<file path="src/rtl/mem_bus_master_if.sv">
// Request/response handshake plus the narrow 10-bit memory bus, bundled for the bus master.
// The master modport is the initiator's view; slave is the core + memory side.
interface mem_bus_master_if;
    logic        req_valid;
    logic        req_ready;
    logic [1:0]  req_op;
    logic [9:0]  req_addr;
    logic [11:0] req_wdata;
    logic        resp_valid;
    logic [11:0] resp_rdata;
    logic        resp_err;
    logic        read_write;
    logic        write_commit;
    logic        dump_mem;
    logic [9:0]  addr_data;
    logic [11:0] mem_result;

    modport master (
        input  req_valid,
        output req_ready,
        input  req_op,
        input  req_addr,
        input  req_wdata,
        output resp_valid,
        output resp_rdata,
        output resp_err,
        output read_write,
        output write_commit,
        output dump_mem,
        output addr_data,
        input  mem_result
    );

    modport slave (
        output req_valid,
        input  req_ready,
        output req_op,
        output req_addr,
        output req_wdata,
        input  resp_valid,
        input  resp_rdata,
        input  resp_err,
        input  read_write,
        input  write_commit,
        input  dump_mem,
        input  addr_data,
        output mem_result
    );
endinterface

</file>
<file path="src/rtl/mem_bus_master.sv">
// Initiator for the 1024x12 memory bus: turns one read/write/dump/no-op request at a time
// into the matching bus sequence and returns exactly one response pulse per request.
module mem_bus_master #(
    parameter bit VERIFY_WRITES = 1'b0
) (
    input  logic             clk,
    input  logic             rst,
    mem_bus_master_if.master bus
);

    typedef enum logic [2:0] {
        IDLE,
        RD,
        WA,
        WLO,
        WHI,
        VRD,
        DUMP,
        RESP
    } state_t;

    localparam logic [1:0] OP_READ  = 2'b00;
    localparam logic [1:0] OP_WRITE = 2'b01;
    localparam logic [1:0] OP_DUMP  = 2'b10;

    state_t      state;
    state_t      next_state;
    logic [9:0]  addr_q;
    logic [11:0] wdata_q;
    logic        accept;
    logic [9:0]  cur_addr;
    logic [11:0] cur_wdata;

    logic        nxt_read_write;
    logic        nxt_write_commit;
    logic        nxt_dump_mem;
    logic [9:0]  nxt_addr_data;
    logic        nxt_resp_valid;
    logic [11:0] nxt_resp_rdata;
    logic        nxt_resp_err;

    assign bus.req_ready = (state == IDLE);
    assign accept        = bus.req_valid && (state == IDLE);

    // Bus registers are loaded on the acceptance edge, before the fields are latched.
    assign cur_addr  = (state == IDLE) ? bus.req_addr  : addr_q;
    assign cur_wdata = (state == IDLE) ? bus.req_wdata : wdata_q;

    always_ff @(posedge clk) begin
        if (rst) begin
            state <= IDLE;
        end else begin
            state <= next_state;
        end
    end

    always_comb begin
        next_state = state;
        case (state)
            IDLE: begin
                if (bus.req_valid) begin
                    case (bus.req_op)
                        OP_READ:  next_state = RD;
                        OP_WRITE: next_state = WA;
                        OP_DUMP:  next_state = DUMP;
                        default:  next_state = RESP;
                    endcase
                end
            end
            RD:      next_state = RESP;
            WA:      next_state = WLO;
            WLO:     next_state = WHI;
            WHI:     next_state = VERIFY_WRITES ? VRD : RESP;
            VRD:     next_state = RESP;
            DUMP:    next_state = RESP;
            RESP:    next_state = IDLE;
            default: next_state = IDLE;
        endcase
    end

    // Bus values are decoded from the state being entered so they appear registered.
    always_comb begin
        nxt_read_write   = 1'b1;
        nxt_write_commit = 1'b0;
        nxt_dump_mem     = 1'b0;
        nxt_addr_data    = 10'h000;
        case (next_state)
            RD, VRD: begin
                nxt_addr_data = cur_addr;
            end
            WA: begin
                nxt_read_write = 1'b0;
                nxt_addr_data  = cur_addr;
            end
            WLO: begin
                nxt_read_write   = 1'b0;
                nxt_write_commit = 1'b1;
                nxt_addr_data    = {3'b000, 1'b0, cur_wdata[5:0]};
            end
            WHI: begin
                nxt_read_write   = 1'b0;
                nxt_write_commit = 1'b1;
                nxt_addr_data    = {3'b000, 1'b1, cur_wdata[11:6]};
            end
            DUMP: begin
                nxt_dump_mem = 1'b1;
            end
            default: begin
                nxt_read_write = 1'b1;
            end
        endcase
    end

    always_comb begin
        nxt_resp_valid = (next_state == RESP);
        nxt_resp_rdata = 12'h000;
        nxt_resp_err   = 1'b0;
        case (state)
            RD: begin
                nxt_resp_rdata = bus.mem_result;
            end
            VRD: begin
                nxt_resp_rdata = bus.mem_result;
                nxt_resp_err   = (bus.mem_result != wdata_q);
            end
            WHI: begin
                nxt_resp_rdata = wdata_q;
            end
            default: begin
                nxt_resp_rdata = 12'h000;
            end
        endcase
    end

    always_ff @(posedge clk) begin
        if (rst) begin
            addr_q           <= 10'h000;
            wdata_q          <= 12'h000;
            bus.read_write   <= 1'b1;
            bus.write_commit <= 1'b0;
            bus.dump_mem     <= 1'b0;
            bus.addr_data    <= 10'h000;
            bus.resp_valid   <= 1'b0;
            bus.resp_rdata   <= 12'h000;
            bus.resp_err     <= 1'b0;
        end else begin
            if (accept) begin
                addr_q  <= bus.req_addr;
                wdata_q <= bus.req_wdata;
            end
            bus.read_write   <= nxt_read_write;
            bus.write_commit <= nxt_write_commit;
            bus.dump_mem     <= nxt_dump_mem;
            bus.addr_data    <= nxt_addr_data;
            bus.resp_valid   <= nxt_resp_valid;
            if (nxt_resp_valid) begin
                bus.resp_rdata <= nxt_resp_rdata;
                bus.resp_err   <= nxt_resp_err;
            end
        end
    end

    // Protocol invariants: commits only in the write phase, dump is a read-type cycle.
    a_commit_in_write_phase: assert property (
        @(posedge clk) disable iff (rst) bus.write_commit |-> !bus.read_write);
    a_dump_is_read: assert property (
        @(posedge clk) disable iff (rst) bus.dump_mem |-> bus.read_write);
    a_resp_single_pulse: assert property (
        @(posedge clk) disable iff (rst) bus.resp_valid |=> !bus.resp_valid);

endmodule

</file>
<file path="src/flat_wrapper.sv">
// flat-port wrapper written by rule: the top's interface ports become plain ports
module mem_bus_master_flat 
#(
    parameter bit VERIFY_WRITES = 1'b0
)
  (clk, rst, bus_req_valid, bus_req_ready, bus_req_op, bus_req_addr, bus_req_wdata, bus_resp_valid, bus_resp_rdata, bus_resp_err, bus_read_write, bus_write_commit, bus_dump_mem, bus_addr_data, bus_mem_result);
  mem_bus_master_if bus_i ();
  input  logic clk;
  input  logic rst;
  input wire logic [$bits(bus_i.req_valid)-1:0] bus_req_valid;
  output wire logic [$bits(bus_i.req_ready)-1:0] bus_req_ready;
  input wire logic [$bits(bus_i.req_op)-1:0] bus_req_op;
  input wire logic [$bits(bus_i.req_addr)-1:0] bus_req_addr;
  input wire logic [$bits(bus_i.req_wdata)-1:0] bus_req_wdata;
  output wire logic [$bits(bus_i.resp_valid)-1:0] bus_resp_valid;
  output wire logic [$bits(bus_i.resp_rdata)-1:0] bus_resp_rdata;
  output wire logic [$bits(bus_i.resp_err)-1:0] bus_resp_err;
  output wire logic [$bits(bus_i.read_write)-1:0] bus_read_write;
  output wire logic [$bits(bus_i.write_commit)-1:0] bus_write_commit;
  output wire logic [$bits(bus_i.dump_mem)-1:0] bus_dump_mem;
  output wire logic [$bits(bus_i.addr_data)-1:0] bus_addr_data;
  input wire logic [$bits(bus_i.mem_result)-1:0] bus_mem_result;
  assign bus_i.req_valid = bus_req_valid;
  assign bus_req_ready = bus_i.req_ready;
  assign bus_i.req_op = bus_req_op;
  assign bus_i.req_addr = bus_req_addr;
  assign bus_i.req_wdata = bus_req_wdata;
  assign bus_resp_valid = bus_i.resp_valid;
  assign bus_resp_rdata = bus_i.resp_rdata;
  assign bus_resp_err = bus_i.resp_err;
  assign bus_read_write = bus_i.read_write;
  assign bus_write_commit = bus_i.write_commit;
  assign bus_dump_mem = bus_i.dump_mem;
  assign bus_addr_data = bus_i.addr_data;
  assign bus_i.mem_result = bus_mem_result;
  mem_bus_master #(.VERIFY_WRITES(VERIFY_WRITES)) u_core (.clk(clk), .rst(rst), .bus(bus_i));
endmodule
</file>
<file path="config.mk">
export PLATFORM = asap7
export DESIGN_NAME = mem_bus_master_flat
export DESIGN_NICKNAME = d
export VERILOG_FILES = /design/src/rtl/mem_bus_master_if.sv /design/src/rtl/mem_bus_master.sv /design/src/flat_wrapper.sv
export SDC_FILE = /design/constraint.sdc
export NUM_CORES = 1
export LEC_CHECK = 0
export BUFFER_PORTS_ARGS = -buffer_cell BUFx4_ASAP7_75t_R
export CORE_ASPECT_RATIO = 0.5
export CORE_MARGIN = 2
export CORE_UTILIZATION = 48
export CORNER = BC
export CTS_CLUSTER_DIAMETER = 40
export DETAILED_ROUTE_END_ITERATION = 8
export PLACE_DENSITY = 0.89
export SETUP_SLACK_MARGIN = 5.0
export SLEW_MARGIN = 15
export SYNTH_ARGS = -nofsm -noshare
export SYNTH_HDL_FRONTEND = slang
export SYNTH_SLANG_ARGS = --single-unit
</file>
<file path="constraint.sdc">
# times in ps, capacitances in fF
create_clock -name clk -period 154 [get_ports clk]
set_input_delay 46.2 -clock clk [delete_from_list [all_inputs] [get_ports clk]]
set_output_delay 46.2 -clock clk [all_outputs]
set_load 5 [all_outputs]
</file>
* After elaboration in Yosys (flattened, before gate mapping)
Cells that the tools add are included.
** Operators by class
- Equality and inequality tests :: 17
- Muxes and demuxes :: 11
- Reductions and logical operators :: 8
** Operators by type and width (count)
- case mux 10 bit (3 select lines) :: 1
- == test 3 bit, second input constant :: 8
- case mux 12 bit (2 select lines) :: 1
- case mux 3 bit (5 select lines) :: 1
- == test 3 x 2 -> 1 bit, second input constant :: 4
- 2-to-1 mux 12 bit :: 1
- inequality test 12 bit :: 1
- 2-to-1 mux 10 bit :: 1
- case mux 3 bit (3 select lines) :: 1
- == test 3 x 1 -> 1 bit, second input constant :: 2
- OR reduction 3 bit :: 2
- 2-to-1 mux 1 bit :: 4
- OR reduction 2 bit :: 2
- OR reduction 4 bit :: 1
- zero test 3 bit :: 1
- 2-to-1 mux 3 bit :: 1
- == test 2 x 1 -> 1 bit, second input constant :: 1
- == test 2 bit, second input constant :: 1
- zero test 2 bit :: 1
- logical AND 1 bit :: 1
** Word-level totals
- Flip-flop bits (word level) :: 52
- Bits of input ports :: 39
- Output and inout port bits :: 28
- Word-level logic and storage cells :: 46

* Longest topological paths before layout
Gate-level depths: netlist of the first run.
- Depth in word-level cells :: 7
- Mapped depth :: 6
- Mapped depth without buffers :: 4

* Worst setup path before layout of the first run
OpenSTA, ideal clock, no wires.
- Path type :: reg-to-reg
- Start :: register u_core.state[0]
- End :: register u_core.wdata_q[10]
- Setup time :: 15.2 ps
- Arrival :: 142.3 ps
- Required time :: 138.8 ps
- Setup slack :: -3.5 ps
- Cell stages (with the launch flop) :: 7
- Path buffers :: 3
- Period minus slack after synthesis :: 157.5 ps
- Path through :: DFFHQNx1 -> BUFx6f -> AND3x4 -> BUFx12f -> BUFx12f -> AO21x1 -> OA211x2
** On the way
- Cells in the longest elaborated chain, start to end :: 2
** Ends and longest elaborated chain
- from (decl) :: RTL line mem_bus_master.sv:26 : state_t state;
- from (signal assigned) :: RTL line mem_bus_master.sv:53 : state <= next_state;
- zero test 3 bit
- net bus_req_ready :: RTL line flat_wrapper.sv:11 : output wire logic [$bits(bus_i.req_ready)-1:0] bus_req_ready;
- logical AND 1 bit :: RTL line mem_bus_master.sv:43 : assign accept = bus.req_valid && (state == IDLE);
- to (signal assigned) :: RTL line mem_bus_master.sv:149 : wdata_q <= bus.req_wdata;
- to (decl) :: RTL line mem_bus_master.sv:29 : logic [11:0] wdata_q;
The timed path passes the listed nets, and every way through them passes these cells.
A chain may end at the register's enable or synchronous reset.

* Worst setup path after layout of the first run
- Start :: register u_core.state[2]
- End :: output bus_req_ready
** On the way
- Cells in the longest elaborated chain, start to end :: 1
** Ends and longest elaborated chain
- zero test 3 bit :: RTL line mem_bus_master.sv:42 : assign bus.req_ready = (state == IDLE);
- to (decl) :: RTL line flat_wrapper.sv:11
Every way passes these cells.

==> results.cfg, run 1 <==
[sta]
slew_headroom = 0.861
rsz0062_at_grt = true
maxSlewViolCount = 0
skew_ps = 2.94
worstMarginPinSlew_ps = 44.5
max_freq_mhz = 5660
period_share = 1.15
setup_violations = 36
fin_ws_ps = -22.5
fin_crit_ps = 177
finalHoldViolations = 0

[drt]
wl_m2_um = 303
drtAntennaViolNets = 0
avgRoutedWirePerCell_um = 2.59
drt-initial-drc-count = 74
dr_wl_m4_um = 115
drc = 0
drt_wl_total_mm = 1.00
wl_m3_um = 500
dr.pass1.iters = 4
vias_per_cell = 7.37
num_vias = 2853

[placed_design]
place_area_sq_um = 39.9
routabilityCongestion = 0.580
hpwlAfterDp_um = 625
port_buffers = 66
placed_cells = 359

[critical_path]
critPathMaxStageDelay_ps = 48
cp_slowest_cell = DFFHQNx2
cp_num_buf_inv = 1
crit_path_end_kind = output port
crit_fanout = 3
path_class = reg -> out
critPathRequiredTime_ps = 108
crit_chain = AND3x4 -> BUFx6f
reg2regPathDepth = 6
reg2reg_slack_ps = -13
r2r-end = u_core.bus.addr_data[6]
critical_path.startpoint_type = register
crit_arrival_ps = 130
cp-startpoint = u_core.state[2]
crit_family = flip-flops
crit_end = bus_req_ready
r2r-start = u_core.state[2]
crit_cells = 2

[clock_network]
cts.sinks = 42
cts_buffers = 5
htree_levels = 2
tritoncts = built
path_clk_slew_ps = 20
clock-root-buffer = BUFx4
cts_buffer_depth = 2
postCtsHoldBufs = 0
clk_latency_ps = 44

[floorplan]
core-area_sq_um = 60.9
initial_core_util = 0.507
die_x_um = 15.3
die_h_um = 9.67
rows = 20
io_pins = 67
die-area_sq_um = 148

[yosys]
synth_area_per_cell_sq_um = 0.128
syn_area_sq_um = 30.9
ys_types = 26
ys_ff_latch = 42
netlist_instances = 241
synth_nets = 280
ys_warn_count = 1
synth_seq_area_share = 0.396

[grt]
grt_max_degree = 19
grt_pass1_vias = 2693
overflow = 0
grt_first_pass_wirelength_mm = 1.41
grtUsageTotal = 0.0771

[power_and_ir_drop]
combPwrFrac = 0.373
pwr-share-clk = 0.271
power_density_nw_per_um2 = 30500
seqPwrFrac = 0.356
irDropWorstVdd_mv = 22.3
p_leak_nw = 33.2
p_sw_mw = 0.412
intPower_mw = 0.963
swShare = 0.299

[outcome]
violations = negative setup slack
status = complete, but fails checks

[flow_run]
cap_violations = 0

[layout]
final_core_util = 0.740
diodes = 0
layout.nets = 385
drive_gt1_frac = 0.501
areaGrowthSynthToFinish_pct = 45.8
final_cells = 387
design_area_sq_um = 45.1

[min_path]
hold_class = in -> reg
-- sequential cells by signal (all words and copies together), names as in the netlist --
signal,flops
u_core.wdata_q,12
u_core.bus.write_commit,1
u_core.bus.read_write,1
u_core.state,3
u_core.bus.resp_err,1
u_core.bus.addr_data,10
u_core.bus.resp_valid,1
u_core.bus.resp_rdata,12
u_core.bus.dump_mem,1
-- worst min path at each step --
| stage | from | endpoint | slack [ps] | cells past startpoint |
|---|---|---|---|---|
| 2_1_floorplan | u_core.bus.resp_rdata[0] | u_core.bus.resp_rdata[0] | 43 | 2 |
| 4_1_cts | bus_req_addr[7] | u_core.bus.addr_data[7] | 19 | 2 |
| 6_report | bus_req_addr[8] | u_core.bus.addr_data[8] | 18 | 2 |
| 5_1_grt | bus_req_addr[8] | u_core.bus.addr_data[8] | 16 | 2 |
| 3_5_place_dp | u_core.bus.resp_rdata[4] | u_core.bus.resp_rdata[4] | 45 | 2 |
| 3_3_place_gp | u_core.bus.resp_rdata[9] | u_core.bus.resp_rdata[9] | 45 | 2 |
-- per-layer routing --
| metal | part of all wire | global-route usage | up-vias |
|---|---|---|---|
| M7 | 0 | 0 | - |
| M6 | 0 | 0 | 0 |
| M4 | 0.11 | 0.0225 | 78 |
| M3 | 0.50 | 0.167 | 276 |
| M2 | 0.30 | 0.142 | 1473 |
| M5 | 0.084 | 0.0443 | 2 |
| M1 | - | - | 1024 |
-- per-stage QoR --
step | hold WS, ps | setup WS, ps | setup TNS (ps) | power (mW)
5_1_grt | 16.2 | -25.5 | -286 | 1.40
6_report | 18.2 | -22.5 | -141 | 1.37
2_1_floorplan | 43.4 | -3.41 | -17.9 | 0.802
4_1_cts | 18.9 | -20.0 | -84.4 | 1.32
3_3_place_gp | 44.6 | -9.09 | -117 | 0.904
3_5_place_dp | 44.6 | -10.1 | -141 | 0.912
-- power groups by stage --
stage | sequential [mW] | combinational (mW) | clock (mW)
after CTS | 0.489 | 0.466 | 0.366
after global placement | 0.505 | 0.399 | 0
after floorplan | 0.506 | 0.296 | 0
final | 0.490 | 0.512 | 0.372
after detailed placement | 0.506 | 0.406 | 0
after global routing | 0.491 | 0.523 | 0.384
-- Yosys cell counts --
| master | instances | share of area |
|---|---|---|
| AND2x2 | 9 | 0.025 |
| AND3x1 | 7 | 0.020 |
| AND3x4 | 1 | 0.0066 |
| AND4x1 | 3 | 0.0099 |
| AND5x1 | 3 | 0.011 |
| AO21x1 | 19 | 0.054 |
| AO32x1 | 7 | 0.026 |
| AOI21x1 | 12 | 0.045 |
| AOI22x1 | 12 | 0.057 |
| BUFx12f | 2 | 0.017 |
| BUFx2 | 15 | 0.035 |
| BUFx3 | 2 | 0.0057 |
| BUFx6f | 1 | 0.0047 |
| DFFHQNx1 | 42 | 0.40 |
| INVx1 | 46 | 0.065 |
| NAND2x1 | 1 | 0.0028 |
| NAND2x2 | 1 | 0.0047 |
| NOR2x1 | 8 | 0.023 |
| OA211x2 | 16 | 0.060 |
| OA21x2 | 2 | 0.0066 |
| OAI21x1 | 1 | 0.0038 |
| OR2x2 | 1 | 0.0028 |
| OR3x1 | 14 | 0.040 |
| OR4x1 | 3 | 0.0099 |
| XNOR2x2 | 12 | 0.062 |
| XOR2x2 | 1 | 0.0052 |
-- kinds of logic (layout without fill, tap and decap cells) --
group | Yosys count | in the layout | synth area share
XOR/XNOR | 13 | 13 | 0.0675
AND/OR/NAND/NOR | 51 | 53 | 0.156
buffers and inverters | 66 | 169 | 0.128
AO/OA/AOI/OAI | 69 | 70 | 0.253
flip-flops | 42 | 42 | 0.396
-- worst register-to-register path: cells and delay by family, from the launching register on --
family | cells | stage delay, ps
and+or+nand+nor | 3 | 67
buffers and inverters | 2 | 28
DFF | 1 | 47
AOI/OAI and AO/OA | 1 | 19
-- area by class of cell --
cell class,count,area (sq um)
Clock buffer,8,1.30
Fill cell,229,15.9
Inverter,46,2.06
Multi-Input combinational cell,136,15.4
Sequential cell,42,12.3
Tap cell,40,1.17
Timing Repair Buffer,115,12.9
-- placed cells by master (no fill, tap or decap) --
| cell | instances |
|---|---|
| AND4x2 | 1 |
| AND5x1 | 3 |
| OAI21x1 | 1 |
| BUFx6f | 34 |
| BUFx4f | 4 |
| AND3x1 | 6 |
| NAND2x2 | 2 |
| AND2x4 | 3 |
| AO32x1 | 7 |
| AND2x2 | 7 |
| BUFx12 | 1 |
| AOI22x1 | 12 |
| DFFHQNx2 | 1 |
| NAND2x1 | 1 |
| NOR2x1 | 8 |
| OR4x1 | 3 |
| BUFx12f | 1 |
| OA21x2 | 3 |
| BUFx3 | 39 |
| XOR2x2 | 1 |
| INVx3 | 1 |
| AO21x1 | 19 |
| OA211x2 | 16 |
| AND4x1 | 2 |
| XNOR2x2 | 12 |
| DFFHQNx1 | 41 |
| OR2x6 | 1 |
| BUFx4 | 43 |
| BUFx24 | 1 |
| AOI21x1 | 12 |
| AND3x4 | 2 |
| INVx2 | 1 |
| INVx1 | 44 |
| OR3x1 | 14 |
-- what timing repair did --
action,CTS,global route
gates cloned,5,2
setup endpoints to repair,40,61
resized for setup,73,9
pin swaps,3,6
setup buffers,6,7
Power figures use the tool's default switching activity.
==> inputs of run 2 (changes only) <==
CORE_UTILIZATION = 49   (was 48)
CTS_BUF_LIST = BUFx4_ASAP7_75t_R   (was not set)
PLACE_DENSITY = 0.9   (was 0.89)
==> results.cfg, run 2 (synthesized netlist as in run 1, its figures left out) <==
[outcome]
status = complete, but fails checks
violations = negative setup slack

[clock_network]
clk_latency_ps = 44
cts_buffers = 5
cts.sinks = 42
tritoncts = built
clock-root-buffer = BUFx4
htree_levels = 2
path_clk_slew_ps = 21
cts_buffer_depth = 2

[power_and_ir_drop]
power_mw = 1.23
p_leak_nw = 32.9
irDropWorstVdd_mv = 13.6
power_density_nw_per_um2 = 27500

[critical_path]
critical_path.startpoint_type = register
cp_slowest_cell = DFFHQNx2
critPathRequiredTime_ps = 108
crit_path_end_kind = output port
critPathMaxStageDelay_ps = 46
cp_num_buf_inv = 1
crit_family = flip-flops
crit_fanout = 3
crit_arrival_ps = 128
crit_chain = AND3x4 -> BUFx6f
path_class = reg -> out

[placed_design]
routabilityCongestion = 0.591
place_ws_ps = -11.1
hpwlAfterDp_um = 620
port_buffers = 66

[min_path]
hold_class = in -> reg

[drt]
num_vias = 2787
drc = 0
wl_m3_um = 444
wl_m2_um = 279
drtAntennaViolNets = 0
drt_wl_total_um = 907
avgRoutedWirePerCell_um = 2.34
vias_per_cell = 7.18
dr.pass1.iters = 4
dr_wl_m4_um = 108
drt-initial-drc-count = 46

[layout]
mostFrequentLayoutCells = INVx1, BUFx4, DFFHQNx1
top_regs = u_core.bus.resp_rdata: 12 flops, u_core.wdata_q: 12 flops, u_core.bus.addr_data: 10 flops
areaGrowthSynthToFinish_pct = 45.1
nFillCells = 235
drive_gt1_frac = 0.506
diodes = 0
final_core_util = 0.743
layout.nets = 386

[grt]
grtUsageTotal = 0.0681
overflow = 0
grt_pass1_vias = 2543
grt_first_pass_wirelength_mm = 1.25
grt_max_degree = 19

[sta]
max_freq_mhz = 5750
period_share = 1.13
maxSlewViolCount = 0
skew_ps = 3.61
holdWs_ps = 18.9
fin_crit_ps = 174
rsz0062_at_grt = true
slew_headroom = 0.881
fin_ws_ps = -19.8
worstMarginPinSlew_ps = 38.2
finalHoldViolations = 0
setup_violations = 48

[floorplan]
rows = 20
die-area_sq_um = 146
initial_core_util = 0.512
io_pins = 67
core-area_sq_um = 60.4
die_h_um = 9.62
die_x_um = 15.2

[flow_run]
cap_violations = 0
==> run 2: power by group <==
part | internal [mW] | total (mW) | switching, mW
Clock | 0.0866 | 0.233 | 0.146
Combinational | 0.279 | 0.513 | 0.233
Sequential | 0.466 | 0.489 | 0.0229
==> run 2: area by class of cell <==
| class | instances | area (sq um) | share of cell area |
|---|---|---|---|
| multi-input combinational | 136 | 15.4 | 0.342 |
| timing repair buffer | 116 | 13.3 | 0.296 |
| sequential | 42 | 12.3 | 0.273 |
| inverter | 46 | 2.07 | 0.0461 |
| tap | 40 | 1.17 | 0.0260 |
| clock buffer | 5 | 0.510 | 0.0114 |
| clock inverter | 3 | 0.204 | 0.00455 |
==> run 2: through the flow <==
step	cells	area, sq um	TNS, ps
2_1_floorplan	241	31.0	-17.9
6_report	388	44.9	-158
3_5_place_dp	359	39.9	-239
3_3_place_gp	359	39.9	-188
4_1_cts	379	43.5	-39.6
5_1_grt	388	44.9	-294
==> run 2: layer usage <==
| metal | GRT usage | share of wire |
|---|---|---|
| M7 | 0 | 0 |
| M6 | 0 | 0 |
| M5 | 0.0392 | 0.082 |
| M4 | 0.0249 | 0.12 |
| M3 | 0.140 | 0.49 |
| M2 | 0.129 | 0.31 |
==> run 2: worst paths after layout <==
check                                                 to  cells after the start  slack, ps                startpoint
worst max-delay path                       bus_req_ready                      2        -20           u_core.state[2]
worst min-delay path             u_core.bus.addr_data[8]                      2         19           bus_req_addr[8]
worst max register to register   u_core.bus.addr_data[6]                      6        -10           u_core.state[2]
worst min register to register  u_core.bus.resp_rdata[5]                      2         46  u_core.bus.resp_rdata[5]
==> run 2: what timing repair did <==
action                     in CTS  in global routing
cloned                          3                  3
hold endpoints to repair        0                  0
setup endpoints to repair      54                 60
hold buffers                    0                  0
setup buffers                   9                  6
gates resized for setup        75                 13
pin swaps                       3                  9
==> inputs of run 3 (changes only) <==
REMOVE_ABC_BUFFERS = 1   (was not set)
==> results.cfg, run 3 (synthesized netlist as in run 1, its figures left out) <==
[grt]
grt_pass1_vias = 2593
grt_first_pass_wirelength_mm = 1.32
grtUsageTotal = 0.0717
grt_max_degree = 19
overflow = 0

[flow_run]
cap_violations = 0

[layout]
final_core_util = 0.739
mostFrequentLayoutCells = BUFx4, INVx1, DFFHQNx1
multi_input_area_sq_um = 15.4
diodes = 0
top_regs = u_core.bus.resp_rdata: 12 flops, u_core.wdata_q: 12 flops, u_core.bus.addr_data: 10 flops
drive_gt1_frac = 0.499
areaGrowthSynthToFinish_pct = 44.4
layout.nets = 386
final_common_cell = BUFx4
design_area_sq_um = 44.6
nFillCells = 211
regArea_sq_um = 12.2

[drt]
wl_m2_um = 263
num_vias = 2838
drt_wl_total_um = 918
wl_m3_um = 477
drc = 0
vias_per_cell = 7.33
drt-initial-drc-count = 102
dr_wl_m4_um = 99
avgRoutedWirePerCell_um = 2.37
dr.pass1.iters = 4
drtAntennaViolNets = 0

[clock_network]
htree_levels = 2
clock-root-buffer = BUFx4
postCtsHoldBufs = 0
cts.sinks = 42
cts_buffers = 5
path_clk_slew_ps = 18
clk_latency_ps = 42
cts_buffer_depth = 2
tritoncts = built

[floorplan]
die_x_um = 15.2
io_pins = 67
die-area_sq_um = 146
rows = 20
die_h_um = 9.62
core-area_sq_um = 60.4
initial_core_util = 0.512

[outcome]
status = complete, but fails checks
violations = negative setup slack

[placed_design]
place_area_sq_um = 40.3
routabilityCongestion = 0.577
hpwlAfterDp_um = 607
port_buffers = 66
place_ws_ps = -10.6

[sta]
setup_violations = 18
finalHoldViolations = 0
period_share = 1.11
timing.setup.tns_ps = -39.6
worstMarginPinSlew_ps = 42.8
fin_crit_ps = 171
max_freq_mhz = 5860
rsz0062_at_grt = true
slew_headroom = 0.866
holdWs_ps = 20.4
skew_ps = 2.38
fin_ws_ps = -16.6
maxSlewViolCount = 0

[power_and_ir_drop]
p_leak_nw = 32.5
power_density_nw_per_um2 = 27700
irDropWorstVdd_mv = 15.6

[critical_path]
path_class = reg -> out
crit_path_end_kind = output port
crit_fanout = 2
critical_path.startpoint_type = register
crit_arrival_ps = 124
critPathRequiredTime_ps = 108

[min_path]
hold_class = in -> reg
run 3: stage by stage:
stage	power [mW]	std cells
after detailed placement	0.913	363
after global routing	1.26	387
after floorplan	0.756	221
after CTS	1.19	382
after global placement	0.907	363
final	1.24	387
run 3: area by class of cell:
class,count,share of cell area
clock buffers,7,0.0160
flip-flops and latches,42,0.274
inverters,46,0.0461
well taps,40,0.0261
repair buffers,116,0.293
multi-input cells,136,0.344
run 3: repair_timing:
item                       in CTS  in global routing
resized for setup              68                 13
setup endpoints to repair      41                 62
setup buffers                   7                  4
cloned                          5                  1
pin swaps                       2                  6
run 3: metal layers:
| metal | vias to the layer above | track usage | part of all wire |
|---|---|---|---|
| M6 | 0 | 0 | 0 |
| M7 | - | 0 | 0 |
| M1 | 1025 | - | - |
| M4 | 79 | 0.0236 | 0.11 |
| M2 | 1466 | 0.130 | 0.29 |
| M3 | 268 | 0.158 | 0.52 |
| M5 | 0 | 0.0380 | 0.085 |
run 3: worst paths after layout:
check | cells past startpoint | slack [ps] | endpoint | startpoint
worst max register to register | 6 | -8 | u_core.bus.addr_data[6] | u_core.state[0]
worst max-delay path | 2 | -17 | bus_req_ready | u_core.state[2]
worst min register to register | 2 | 45 | u_core.bus.resp_rdata[2] | u_core.bus.resp_rdata[2]
worst min-delay path | 2 | 20 | u_core.bus.addr_data[9] | bus_req_addr[9]
run 3: where the power goes:
group	switching, mW	leakage [nW]	total, mW	internal [mW]
Sequential	0.0215	6.82	0.488	0.467
Combinational	0.235	25.2	0.508	0.273
Clock	0.133	0.533	0.242	0.109
run 3: worst max-delay path, stage by stage (launching register included):
cell	delay (ps)
DFFHQNx1	42
AND3x4	25
BUFx6f	14
